[config.mk]
export PLATFORM = ihp-sg13g2
export DESIGN_NAME = dbus_pair_sequencer_flat
export DESIGN_NICKNAME = d
export VERILOG_FILES = /design/src/rtl/dbus_pair_sequencer_if.sv /design/src/rtl/dbus_pair_sequencer.sv /design/src/flat_wrapper.sv
export SDC_FILE = /design/constraint.sdc
export NUM_CORES = 1
export LEC_CHECK = 0
export BUFFER_PORTS_ARGS = -buffer_cell sg13g2_buf_2
export CAP_MARGIN = 20
export CORE_ASPECT_RATIO = 2
export CORE_MARGIN = 30
export CORE_UTILIZATION = 48
export CTS_CLUSTER_DIAMETER = 50
export DETAILED_ROUTE_END_ITERATION = 6
export PLACE_DENSITY = 0.88
export SYNTH_ARGS = -nofsm -noshare
export SYNTH_HDL_FRONTEND = slang
export SYNTH_SLANG_ARGS = --single-unit
[constraint.sdc]
create_clock -name clk -period 2.15 [get_ports clk]
set_clock_uncertainty 0.05 [all_clocks]
set_input_delay 0.215 -clock clk [delete_from_list [all_inputs] [get_ports clk]]
set_output_delay 0.215 -clock clk [all_outputs]
set_load 0.02 [all_outputs]
[src/rtl/dbus_pair_sequencer_if.sv]
// Bus bundle between the memory-stage lanes, the pair sequencer and the single-port dcache.
// master = sequencer view, slave = pipeline/cache environment view.
interface dbus_pair_sequencer_if #(
  parameter int ADDR_W = 32
);
  logic [1:0]             lreq_valid;
  logic [1:0][ADDR_W-1:0] lreq_addr;
  logic [1:0][1:0]        lreq_size;
  logic [1:0][3:0]        lreq_strobe;
  logic [1:0][31:0]       lreq_data;

  logic                   stall;
  logic                   resp_valid;
  logic [63:0]            resp_data;
  logic                   resp_uncached;

  logic                   oreq_valid;
  logic [ADDR_W-1:0]      oreq_addr;
  logic [1:0]             oreq_size;
  logic [3:0]             oreq_strobe;
  logic [31:0]            oreq_data;
  logic                   oresp_addr_ok;
  logic                   oresp_data_ok;
  logic [31:0]            oresp_data;

  modport master (
    input  lreq_valid, lreq_addr, lreq_size, lreq_strobe, lreq_data,
    input  oresp_addr_ok, oresp_data_ok, oresp_data,
    output stall, resp_valid, resp_data, resp_uncached,
    output oreq_valid, oreq_addr, oreq_size, oreq_strobe, oreq_data
  );

  modport slave (
    output lreq_valid, lreq_addr, lreq_size, lreq_strobe, lreq_data,
    output oresp_addr_ok, oresp_data_ok, oresp_data,
    input  stall, resp_valid, resp_data, resp_uncached,
    input  oreq_valid, oreq_addr, oreq_size, oreq_strobe, oreq_data
  );
endinterface

[src/rtl/dbus_pair_sequencer.sv]
// Serializes the two memory-stage lanes (lane 1 first, then lane 0) onto the single-port
// dcache and returns both results as one 64-bit word {lane0, lane1}.
//
// state | meaning
// IDLE  | waiting for any valid lane; latches lane-0 valid and uncached flag
// REQ1  | lane 1 request presented downstream
// WAIT1 | lane 1 accepted, waiting for data
// REQ0  | lane 0 request presented downstream
// WAIT0 | lane 0 accepted, waiting for data
// DONE  | one-cycle result pulse, pipeline released
module dbus_pair_sequencer #(
  parameter int ADDR_W      = 32,
  parameter int UNCACHE_BIT = 29
) (
  input  logic                  clk,
  input  logic                  resetn,
  dbus_pair_sequencer_if.master bus
);

  typedef enum logic [2:0] {
    S_IDLE, S_REQ1, S_WAIT1, S_REQ0, S_WAIT0, S_DONE
  } state_t;

  state_t           state_q, state_d;
  logic             lane0_q, lane0_d;
  logic             unc_q, unc_d;
  logic [1:0][31:0] buf_q, buf_d;
  logic             stall_c;
  logic             drive;
  logic             lane;

  always_ff @(posedge clk or negedge resetn) begin
    if (!resetn) begin
      state_q <= S_IDLE;
      lane0_q <= 1'b0;
      unc_q   <= 1'b0;
      buf_q   <= '0;
    end else begin
      state_q <= state_d;
      lane0_q <= lane0_d;
      unc_q   <= unc_d;
      buf_q   <= buf_d;
    end
  end

  always_comb begin
    state_d = state_q;
    lane0_d = lane0_q;
    unc_d   = unc_q;
    buf_d   = buf_q;
    stall_c = 1'b1;
    drive   = 1'b0;
    lane    = 1'b0;
    case (state_q)
      S_IDLE: begin
        stall_c = |bus.lreq_valid;
        if (|bus.lreq_valid) begin
          lane0_d = bus.lreq_valid[0];
          unc_d   = (bus.lreq_valid[1] & bus.lreq_addr[1][UNCACHE_BIT]) |
                    (bus.lreq_valid[0] & bus.lreq_addr[0][UNCACHE_BIT]);
          buf_d   = '0;
          state_d = bus.lreq_valid[1] ? S_REQ1 : S_REQ0;
        end
      end
      S_REQ1: begin
        drive = 1'b1;
        lane  = 1'b1;
        if (bus.oresp_addr_ok) begin
          if (bus.oresp_data_ok) begin
            buf_d[1] = bus.oresp_data;
            state_d  = lane0_q ? S_REQ0 : S_DONE;
          end else begin
            state_d = S_WAIT1;
          end
        end
      end
      S_WAIT1: begin
        if (bus.oresp_data_ok) begin
          buf_d[1] = bus.oresp_data;
          state_d  = lane0_q ? S_REQ0 : S_DONE;
        end
      end
      S_REQ0: begin
        drive = 1'b1;
        if (bus.oresp_addr_ok) begin
          if (bus.oresp_data_ok) begin
            buf_d[0] = bus.oresp_data;
            state_d  = S_DONE;
          end else begin
            state_d = S_WAIT0;
          end
        end
      end
      S_WAIT0: begin
        if (bus.oresp_data_ok) begin
          buf_d[0] = bus.oresp_data;
          state_d  = S_DONE;
        end
      end
      S_DONE: begin
        // Pipeline advances on this edge; the next pair is sampled only from IDLE.
        stall_c = 1'b0;
        state_d = S_IDLE;
      end
      default: state_d = S_IDLE;
    endcase
  end

  always_comb begin
    bus.oreq_valid  = 1'b0;
    bus.oreq_addr   = '0;
    bus.oreq_size   = '0;
    bus.oreq_strobe = '0;
    bus.oreq_data   = '0;
    if (drive) begin
      bus.oreq_valid  = 1'b1;
      bus.oreq_addr   = bus.lreq_addr[lane];
      bus.oreq_size   = bus.lreq_size[lane];
      bus.oreq_strobe = bus.lreq_strobe[lane];
      bus.oreq_data   = bus.lreq_data[lane];
    end
  end

  // Gated by resetn so stall drops the instant reset is asserted.
  assign bus.stall         = resetn & stall_c;
  assign bus.resp_valid    = (state_q == S_DONE);
  assign bus.resp_data     = {buf_q[0], buf_q[1]};
  assign bus.resp_uncached = unc_q & (state_q == S_DONE);

endmodule

[src/flat_wrapper.sv]
// flat-port wrapper written by rule: the top's interface ports become plain ports
module dbus_pair_sequencer_flat 
#(
  parameter int ADDR_W      = 32,
  parameter int UNCACHE_BIT = 29
)
  (clk, resetn, bus_lreq_valid, bus_lreq_addr, bus_lreq_size, bus_lreq_strobe, bus_lreq_data, bus_oresp_addr_ok, bus_oresp_data_ok, bus_oresp_data, bus_stall, bus_resp_valid, bus_resp_data, bus_resp_uncached, bus_oreq_valid, bus_oreq_addr, bus_oreq_size, bus_oreq_strobe, bus_oreq_data);
  dbus_pair_sequencer_if #(.ADDR_W(ADDR_W)) bus_i ();
  input  logic clk;
  input  logic resetn;
  input wire logic [$bits(bus_i.lreq_valid)-1:0] bus_lreq_valid;
  input wire logic [$bits(bus_i.lreq_addr)-1:0] bus_lreq_addr;
  input wire logic [$bits(bus_i.lreq_size)-1:0] bus_lreq_size;
  input wire logic [$bits(bus_i.lreq_strobe)-1:0] bus_lreq_strobe;
  input wire logic [$bits(bus_i.lreq_data)-1:0] bus_lreq_data;
  input wire logic [$bits(bus_i.oresp_addr_ok)-1:0] bus_oresp_addr_ok;
  input wire logic [$bits(bus_i.oresp_data_ok)-1:0] bus_oresp_data_ok;
  input wire logic [$bits(bus_i.oresp_data)-1:0] bus_oresp_data;
  output wire logic [$bits(bus_i.stall)-1:0] bus_stall;
  output wire logic [$bits(bus_i.resp_valid)-1:0] bus_resp_valid;
  output wire logic [$bits(bus_i.resp_data)-1:0] bus_resp_data;
  output wire logic [$bits(bus_i.resp_uncached)-1:0] bus_resp_uncached;
  output wire logic [$bits(bus_i.oreq_valid)-1:0] bus_oreq_valid;
  output wire logic [$bits(bus_i.oreq_addr)-1:0] bus_oreq_addr;
  output wire logic [$bits(bus_i.oreq_size)-1:0] bus_oreq_size;
  output wire logic [$bits(bus_i.oreq_strobe)-1:0] bus_oreq_strobe;
  output wire logic [$bits(bus_i.oreq_data)-1:0] bus_oreq_data;
  assign bus_i.lreq_valid = bus_lreq_valid;
  assign bus_i.lreq_addr = bus_lreq_addr;
  assign bus_i.lreq_size = bus_lreq_size;
  assign bus_i.lreq_strobe = bus_lreq_strobe;
  assign bus_i.lreq_data = bus_lreq_data;
  assign bus_i.oresp_addr_ok = bus_oresp_addr_ok;
  assign bus_i.oresp_data_ok = bus_oresp_data_ok;
  assign bus_i.oresp_data = bus_oresp_data;
  assign bus_stall = bus_i.stall;
  assign bus_resp_valid = bus_i.resp_valid;
  assign bus_resp_data = bus_i.resp_data;
  assign bus_resp_uncached = bus_i.resp_uncached;
  assign bus_oreq_valid = bus_i.oreq_valid;
  assign bus_oreq_addr = bus_i.oreq_addr;
  assign bus_oreq_size = bus_i.oreq_size;
  assign bus_oreq_strobe = bus_i.oreq_strobe;
  assign bus_oreq_data = bus_i.oreq_data;
  dbus_pair_sequencer #(.ADDR_W(ADDR_W), .UNCACHE_BIT(UNCACHE_BIT)) u_core (.clk(clk), .resetn(resetn), .bus(bus_i));
endmodule
==> impl_metrics.ini, run 1 <==
[clocking]
cts.hold.buffers_added = 0
cts.clk_slew.worst_paths_ns = 0.03
ctsResizeCount = 0
post_cts.repair.setup_buffers = 0
clock_latency_ns = 0.29
clock_tree_from_tritoncts = done
htreeDepth = 4
numCtsBuffers = 17
cts_sinks = 69
max-clock-path-buffers = 2
cts-root-buf = sg13g2_buf_8

[global_routing]
grt_antenna_before_repair = 0
groute.usage.overall_pct = 11.4
grt_first_pass_wirelength_mm = 42.1
grt_remaining_overflow = 0
grt_pass1_vias = 4907
grt_max_degree = 17

[sta]
timing.setup.tns_ns = 0
report.final.setup_viol = 0
relSlewSlack_pct = 89.7
achievable-frequency_ghz = 0.518
rsz0062_at_grt = no
final.setup.worst_slack_ns = 0.220
fin_crit_sh_pct = 89.7
fanout_violations = 1
tightestPinTransition_ns = 0.257
timing.final.hold_violations = 0
slew_violations = 0
fin_crit_ns = 1.93

[pwr]
static-leakage-power_uw = 0.387
power_frac_comb_pct = 45.4
sequentialPowerShare_pct = 32.6
clkPwrFrac_pct = 22.0
p_switching_uw = 2470
report.power.total_uw = 7220
p_per_area_mw_per_mm2 = 631
ir_drop_uv = 8590
netSwitchingFraction_pct = 34.2
internal-power_uw = 4750

[critical_path]
setup.worst_path.start_class = flop
cp.required_ns = 1.88
r2r_start = u_core.state_q[1]
critical_path.max_fanout = 8
r2r_cells = 6
path_type_of_the_worst_setup_path = reg -> out
cp_data_arrival_time_ns = 1.66
r2r_slack_ns = 0.56
reg2reg_to = u_core.bus.resp_data[25]
endpoint_kind = output port

[synthesis]
synth_xor_xnor_area_share_pct = 0.372
yosysSeqAreaShare_pct = 43.3
netlist_top_cells_area = sg13g2_dfrbpq_1 43%, sg13g2_mux2_1 15%, sg13g2_nand2_1 13%, sg13g2_a21oi_1 8.5%, sg13g2_and2_1 7.7%
synth_cell_type_count = 27
synth_simple_gate_area_share_pct = 23.5
yosys-mux-area-fraction_pct = 15.3
post_synthesis_register_bit_count = 69
synthFlopType = sg13g2_dfrbpq_1
synth-compound-area-share_pct = 10.3
post_synth.cell_area_avg_um2 = 15.6
synth_top_area_share_pct = 43.3
synth_area_mm2 = 0.00781
synth_fp_nets = 679
dominant_combinational_cell_family_by_area_after_synthesis = simple AND/OR/NAND/NOR gates
number_of_instances_in_the_synthesized_netlist = 501
yosysTopAreaCell = sg13g2_dfrbpq_1
synth.yosys.warnings = 1

[floorplan]
die_width_um = 150
std_cell_rows = 47
floorplan.io_pins = 316
floorplan.tapcells = 0
die_h_um = 240
floorplan_die_area_mm2 = 0.0361
core_box_area_mm2 = 0.0159
initial_core_util_pct = 49.0

[cells_and_area]
antenna-diode-count = 0
syn2layout_area_growth_pct = 46.7
fin_cells = 867
top_library_cells_by_usage_in_the_layout_fill_and_taps_aside = 318 x sg13g2_buf_2, 144 x sg13g2_nand2_1, 73 x sg13g2_a21oi_1
layout_commonest_cell = sg13g2_buf_2
fill_cells = 693
fin_nets = 1036
utilization_pct = 71.8
drive_gt1_share_pct = 39.4

[place]
preCtsSetupSlack_ns = 0.570
place_inst = 839
routabilityCongestion = 0.745
detailedPlacementHpwl_mm = 26.8
io_buffer_count = 315

[detailed_routing]
dr_total_vias = 5026
wl_metal3_mm = 15.8
drt-total-wl_mm = 31.0
detail_route.first_pass.iterations = 5
route.detailed.drc = 0
drtAntennaViolNets = 0
routedLengthmetal2_mm = 13.8
metal4RoutedLength_mm = 1.42
post_drt_wl_per_cell_um = 35.8
first_iter_violations = 412
vias_per_cell = 5.80

[hold_path]
worst_hold_startpoint = bus_lreq_valid[0]
hold-path-cell-count = 3
worst_hold_path_type = in -> reg
hold-path-endpoint = u_core.lane0_q

[outcome]
run_status = complete, but fails checks
violations_in_the_final_reports = max-fanout violations

[run]
drv_cap = 0
per-stage QoR:
stage	hold slack [ns]	instance area, um^2
final	0.116	11500
after global placement	0.242	10600
after CTS	0.0910	11500
after detailed placement	0.254	10600
after floorplan	0.219	7810
after global routing	0.0979	11500
synthesized netlist by cell type (all sizes together), types with 2 or more instances:
cell type and count:
nand2 144, a21oi 75, dfrbpq 69, and2 66
mux2 66, buf 41, inv 7, o21ai 6
nor2 5, nor3 4, a22oi 3, nor2b 3
a221oi 2, nand2b 2, nand3 2, xnor2 2
power by group through the flow:
stage | Clock (uW) | Sequential [uW] | Combinational [uW]
floorplan | 0 | 2480 | 2130
global placement | 0 | 2350 | 3130
detailed placement | 0 | 2360 | 3240
CTS | 1600 | 2360 | 3260
global route | 1660 | 2380 | 3510
finish | 1590 | 2360 | 3280
how the worst max path moves through the flow:
stage	from	endpoint	cells past startpoint
2_1_floorplan	u_core.state_q[0]	u_core.bus.resp_data[32]	6
3_3_place_gp	u_core.state_q[1]	u_core.bus.resp_data[25]	7
3_5_place_dp	u_core.state_q[0]	bus_oreq_data[16]	7
4_1_cts	u_core.state_q[0]	bus_oreq_data[16]	7
5_1_grt	u_core.state_q[0]	bus_oreq_data[26]	7
6_report	u_core.state_q[0]	bus_oreq_data[16]	7
critical path, cell delays in order, from the launching register on:
cell and delay [ns]:
sg13g2_dfrbpq_1 0.25, sg13g2_nand2b_1 0.20, sg13g2_buf_1 0.18, sg13g2_buf_1 0.17, sg13g2_buf_1 0.15, sg13g2_buf_1 0.16, sg13g2_a21oi_1 0.12, sg13g2_buf_2 0.14
final cells by class:
class / count / area [um^2] / share of cell area, %
inverters: 7 / 49.0 / 0.428
flip-flops and latches: 69 / 3380 / 29.5
clock inverters: 11 / 59.9 / 0.523
clock buffers: 17 / 749 / 6.54
multi-input cells: 384 / 3870 / 33.8
repair buffers: 379 / 3340 / 29.2
registers in the layout, summed over array words and instances (netlist names):
register,count
u_core.unc_q,1
u_core.state_q,3
u_core.lane0_q,1
u_core.bus.resp_data,64
logic make-up after synthesis:
group,Yosys count
simple gates,230
compound gates,86
flops,69
mux,66
buf+inv,48
xor+xnor,2
routing by layer:
metal   part of all wire [%]  GRT usage [%]  vias to the layer above
Metal3                    51           20.0                      230
Metal1                     -              -                     2427
Metal2                    44           25.4                     2367
Metal4                   4.6          0.676                        2
Metal5                0.0032              0                        -
(Power assumes the default switching activity.)
==> run 2, diff against run 1 <==
Settings changed: CORE_MARGIN 30 to 20, TNS_END_PERCENT set to 20.
==> impl_metrics.ini, run 2 (same netlist as run 1, synthesis figures left out) <==
[cells_and_area]
fin_cells = 871
syn2layout_area_growth_pct = 46.8
multi_input_comb_area_mm2 = 0.00387
top_library_cells_by_usage_in_the_layout_fill_and_taps_aside = 316 x sg13g2_buf_2, 144 x sg13g2_nand2_1, 73 x sg13g2_a21oi_1
fin_nets = 1040
largest_register_ffs = 64
utilization_pct = 71.9
sequential_cell_area_mm2 = 0.00338
antenna-diode-count = 0
layout_commonest_cell = sg13g2_buf_2
fill_cells = 680
drive_gt1_share_pct = 38.9

[place]
io_buffer_count = 315
place_inst = 843
preCtsSetupSlack_ns = 0.565
detailedPlacementHpwl_mm = 23.3
routabilityCongestion = 0.791

[clocking]
clock_tree_from_tritoncts = done
numCtsBuffers = 17
cts.hold.buffers_added = 0
clock_latency_ns = 0.29
cts_sinks = 69
cts.clk_slew.worst_paths_ns = 0.03
max-clock-path-buffers = 2
cts-root-buf = sg13g2_buf_8
htreeDepth = 4
post_cts.repair.setup_buffers = 0
ctsResizeCount = 0

[pwr]
p_per_area_mw_per_mm2 = 628
ir_drop_uv = 7010
static-leakage-power_uw = 0.389

[global_routing]
grt_first_pass_wirelength_mm = 40.6
grt_remaining_overflow = 0
groute.usage.overall_pct = 13.4
grt_antenna_before_repair = 0
grt_max_degree = 17
grt_pass1_vias = 5007

[floorplan]
die_width_um = 130
floorplan.tapcells = 0
die_h_um = 220
std_cell_rows = 47
initial_core_util_pct = 49.0
floorplan_die_area_mm2 = 0.0287
floorplan.io_pins = 316
core_box_area_mm2 = 0.0159

[sta]
finalHoldWorstSlack_ns = 0.101
final.setup.worst_slack_ns = 0.272
timing.final.hold_violations = 0
timing.setup.tns_ns = 0
fin_crit_sh_pct = 87.4
report.final.setup_viol = 0
fin_crit_ns = 1.88
relSlewSlack_pct = 89.9
slew_violations = 0
tightestPinTransition_ns = 0.254
rsz0062_at_grt = no
achievable-frequency_ghz = 0.532
fanout_violations = 1

[critical_path]
cp_data_arrival_time_ns = 1.61
cp.required_ns = 1.88
critical_path.max_fanout = 8
endpoint_kind = output port
path_type_of_the_worst_setup_path = reg -> out
setup.worst_path.start_class = flop

[detailed_routing]
detail_route.first_pass.iterations = 5
post_drt_wl_per_cell_um = 32.2
dr_total_vias = 5117
vias_per_cell = 5.87
first_iter_violations = 324
route.detailed.drc = 0
drtAntennaViolNets = 0
drt-total-wl_mm = 28.1

[outcome]
violations_in_the_final_reports = max-fanout violations
run_status = complete, but fails checks

[run]
drv_cap = 0

[hold_path]
worst_hold_path_type = in -> reg
==> run 2: cell types whose count changed in the layout (fill, tap and decap cells not counted) <==
cell,change
sg13g2_buf_1,+7
sg13g2_buf_2,-2
sg13g2_buf_8,-1
==> run 2: worst max-delay path: stages (launching register included) <==
cell             delay (ns)
sg13g2_dfrbpq_1        0.29
sg13g2_buf_1           0.18
sg13g2_buf_1           0.19
sg13g2_buf_1           0.17
sg13g2_buf_1           0.19
sg13g2_nand2_1         0.09
sg13g2_a21oi_1         0.09
sg13g2_buf_2           0.13
==> run 2: path summary, 6_finish.rpt <==
kind                                    from                        to  slack (ns)  cells after the start
max                        u_core.state_q[1]         bus_oreq_data[21]        0.27                      7
min                        bus_lreq_valid[0]            u_core.lane0_q        0.10                      3
max reg2reg                u_core.state_q[1]  u_core.bus.resp_data[21]        0.50                      6
min reg2reg                     u_core.unc_q              u_core.unc_q        0.26                      2
max in group asynchronous             resetn  u_core.bus.resp_data[48]        1.33                      3
min in group asynchronous             resetn  u_core.bus.resp_data[55]        0.13                      1
==> run 2: power by group <==
part | internal, uW | switching [uW] | total, uW
clock network | 1130 | 473 | 1600
logic | 1400 | 1830 | 3230
registers | 2220 | 150 | 2370
total | 4740 | 2450 | 7200
==> run 2: cell type report <==
class,count,area share (%)
clock buffer,17,6.54
clock inverter,11,0.522
inverter,7,0.427
multi-input combinational,384,33.8
sequential,69,29.5
timing repair buffer,383,29.3
==> run 2: per-layer routing <==
layer   up-vias  part of all wire [%]  global-route usage (%)  wire (um)
Metal3      270                    45                    20.0      12600
Metal5        -                 0.089                       0         25
Metal4        5                   6.8                    1.38       1920
Metal1     2438                     -                       -          -
Metal2     2404                    48                    34.4      13500
==> run 2: stage by stage <==
step           power [uW]  instance area (um^2)
6_report             7200                 11500
5_1_grt              7550                 11500
4_1_cts              7190                 11500
3_5_place_dp         5550                 10700
3_3_place_gp         5430                 10700
2_1_floorplan        4600                  7810
==> run 3, diff against run 2 <==
Settings changed: PLACE_DENSITY 0.88 to 0.85.
==> impl_metrics.ini, run 3 (same netlist as run 1, synthesis figures left out) <==
[outcome]
run_status = complete, but fails checks
violations_in_the_final_reports = max-fanout violations

[clocking]
ctsResizeCount = 0
htreeDepth = 4
clock_latency_ns = 0.29
cts.hold.buffers_added = 0
post_cts.repair.setup_buffers = 0
cts-root-buf = sg13g2_buf_8
clock_tree_from_tritoncts = done
numCtsBuffers = 17
cts_sinks = 69
max-clock-path-buffers = 2
cts.clk_slew.worst_paths_ns = 0.03

[critical_path]
path_type_of_the_worst_setup_path = reg -> out
critical-path-slowest-cell = sg13g2_dfrbpq_1
r2r_start = u_core.state_q[0]
cp.required_ns = 1.88
critical_path.max_fanout = 8
worst_path_largest_cell_delay_ns = 0.25
path_common_cell = sg13g2_buf_1
critical-path-top-delay-family = buffers and inverters
setup.worst_path.start_class = flop
crit_chain = buf_1 > buf_1 > buf_1 > buf_1 > nand2_1 > a21oi_1 > buf_2
reg2reg_to = u_core.bus.resp_data[58]
critical_path.n_buffers_inverters = 5
r2r_cells = 6
cp_data_arrival_time_ns = 1.67
endpoint_kind = output port
r2r_slack_ns = 0.53

[pwr]
p_per_area_mw_per_mm2 = 625
clkPwrFrac_pct = 22.1
static-leakage-power_uw = 0.388
netSwitchingFraction_pct = 33.5
ir_drop_uv = 14300
internal-power_uw = 4770
p_switching_uw = 2400
sequentialPowerShare_pct = 32.9
power_frac_comb_pct = 45.0

[floorplan]
die_width_um = 130
floorplan_die_area_mm2 = 0.0287
core_box_area_mm2 = 0.0159
floorplan.tapcells = 0
initial_core_util_pct = 49.0
die_h_um = 220
std_cell_rows = 47
floorplan.io_pins = 316

[detailed_routing]
drt-total-wl_mm = 27.0
route.detailed.drc = 0
post_drt_wl_per_cell_um = 31.1
detail_route.first_pass.iterations = 4
vias_per_cell = 5.60
dr_total_vias = 4852
drtAntennaViolNets = 0
first_iter_violations = 258

[sta]
timing.setup.tns_ns = 0
timing.final.hold_violations = 0
fanout_violations = 1
finalHoldWorstSlack_ns = 0.117
achievable-frequency_ghz = 0.518
fin_crit_sh_pct = 89.8
fin_crit_ns = 1.93
relSlewSlack_pct = 90.2
tightestPinTransition_ns = 0.247
slew_violations = 0
report.final.setup_viol = 0
rsz0062_at_grt = no

[run]
drv_cap = 0

[cells_and_area]
fin_nets = 1036
syn2layout_area_growth_pct = 46.9
layout_commonest_cell = sg13g2_buf_2
antenna-diode-count = 0
drive_gt1_share_pct = 39.4
top_library_cells_by_usage_in_the_layout_fill_and_taps_aside = 317 x sg13g2_buf_2, 144 x sg13g2_nand2_1, 73 x sg13g2_a21oi_1
largest_register_ffs = 64

[global_routing]
groute.usage.overall_pct = 12.7
grt_remaining_overflow = 0
grt_pass1_vias = 4780
grt_first_pass_wirelength_mm = 38.6
grt_antenna_before_repair = 0
grt_max_degree = 17

[place]
routabilityCongestion = 0.734
io_buffer_count = 315
detailedPlacementHpwl_mm = 22.6

[hold_path]
worst_hold_path_type = in -> async
[run 3: changes by cell type in the layout (fill, tap and decap cells not counted), sizes merged]
cell,change
buf,-4
[run 3: power groups by stage]
stage,clock [uW],sequential [uW],combinational (uW)
2_1_floorplan,0,2480,2130
3_3_place_gp,0,2360,3090
3_5_place_dp,0,2370,3180
4_1_cts,1590,2360,3210
5_1_grt,1660,2390,3460
6_report,1580,2360,3220
[run 3: worst max path at each step]
stage	start	end	slack (ns)	cells after the start
after floorplan	u_core.state_q[0]	u_core.bus.resp_data[32]	1.01	6
after CTS	u_core.state_q[1]	bus_oreq_data[15]	0.25	7
after global placement	u_core.state_q[0]	u_core.bus.resp_data[54]	0.50	6
final	u_core.state_q[1]	bus_oreq_data[15]	0.22	7
after detailed placement	u_core.state_q[0]	u_core.bus.resp_data[58]	0.51	6
after global routing	u_core.state_q[1]	bus_oreq_data[15]	0.14	7
[run 3: routing by layer]
layer | wire [um] | track usage (%)
Metal4 | 1030 | 0.451
Metal5 | 0 | 0
Metal3 | 13500 | 21.4
Metal2 | 12400 | 30.2
[run 3: final cells by class]
type,instances,area [um^2]
fillers,680,4480
clock buffers,17,749
clock inverters,11,59.9
repair buffers,379,3360
flip-flops and latches,69,3380
multi-input cells,384,3870
inverters,7,49.0
[run 3: through the flow]
step                worst slack (ns)  cell area, um^2  cells  utilization (%)  power, uW
floorplan                       1.01             7810    501                -       4600
global placement               0.499            10700    839             66.8       5440
detailed placement             0.506            10700    839             66.8       5550
CTS                            0.254            11500    867             71.9       7170
global route                   0.136            11500    867             71.9       7510
finish                         0.219            11500    867             71.9       7170
[run 3: worst register-to-register path: stages (launching register included)]
cell	delay, ns
sg13g2_dfrbpq_1	0.27
sg13g2_nand2b_1	0.22
sg13g2_inv_1	0.11
sg13g2_nand3_1	0.12
sg13g2_a21oi_2	0.23
sg13g2_buf_1	0.28
sg13g2_mux2_1	0.22
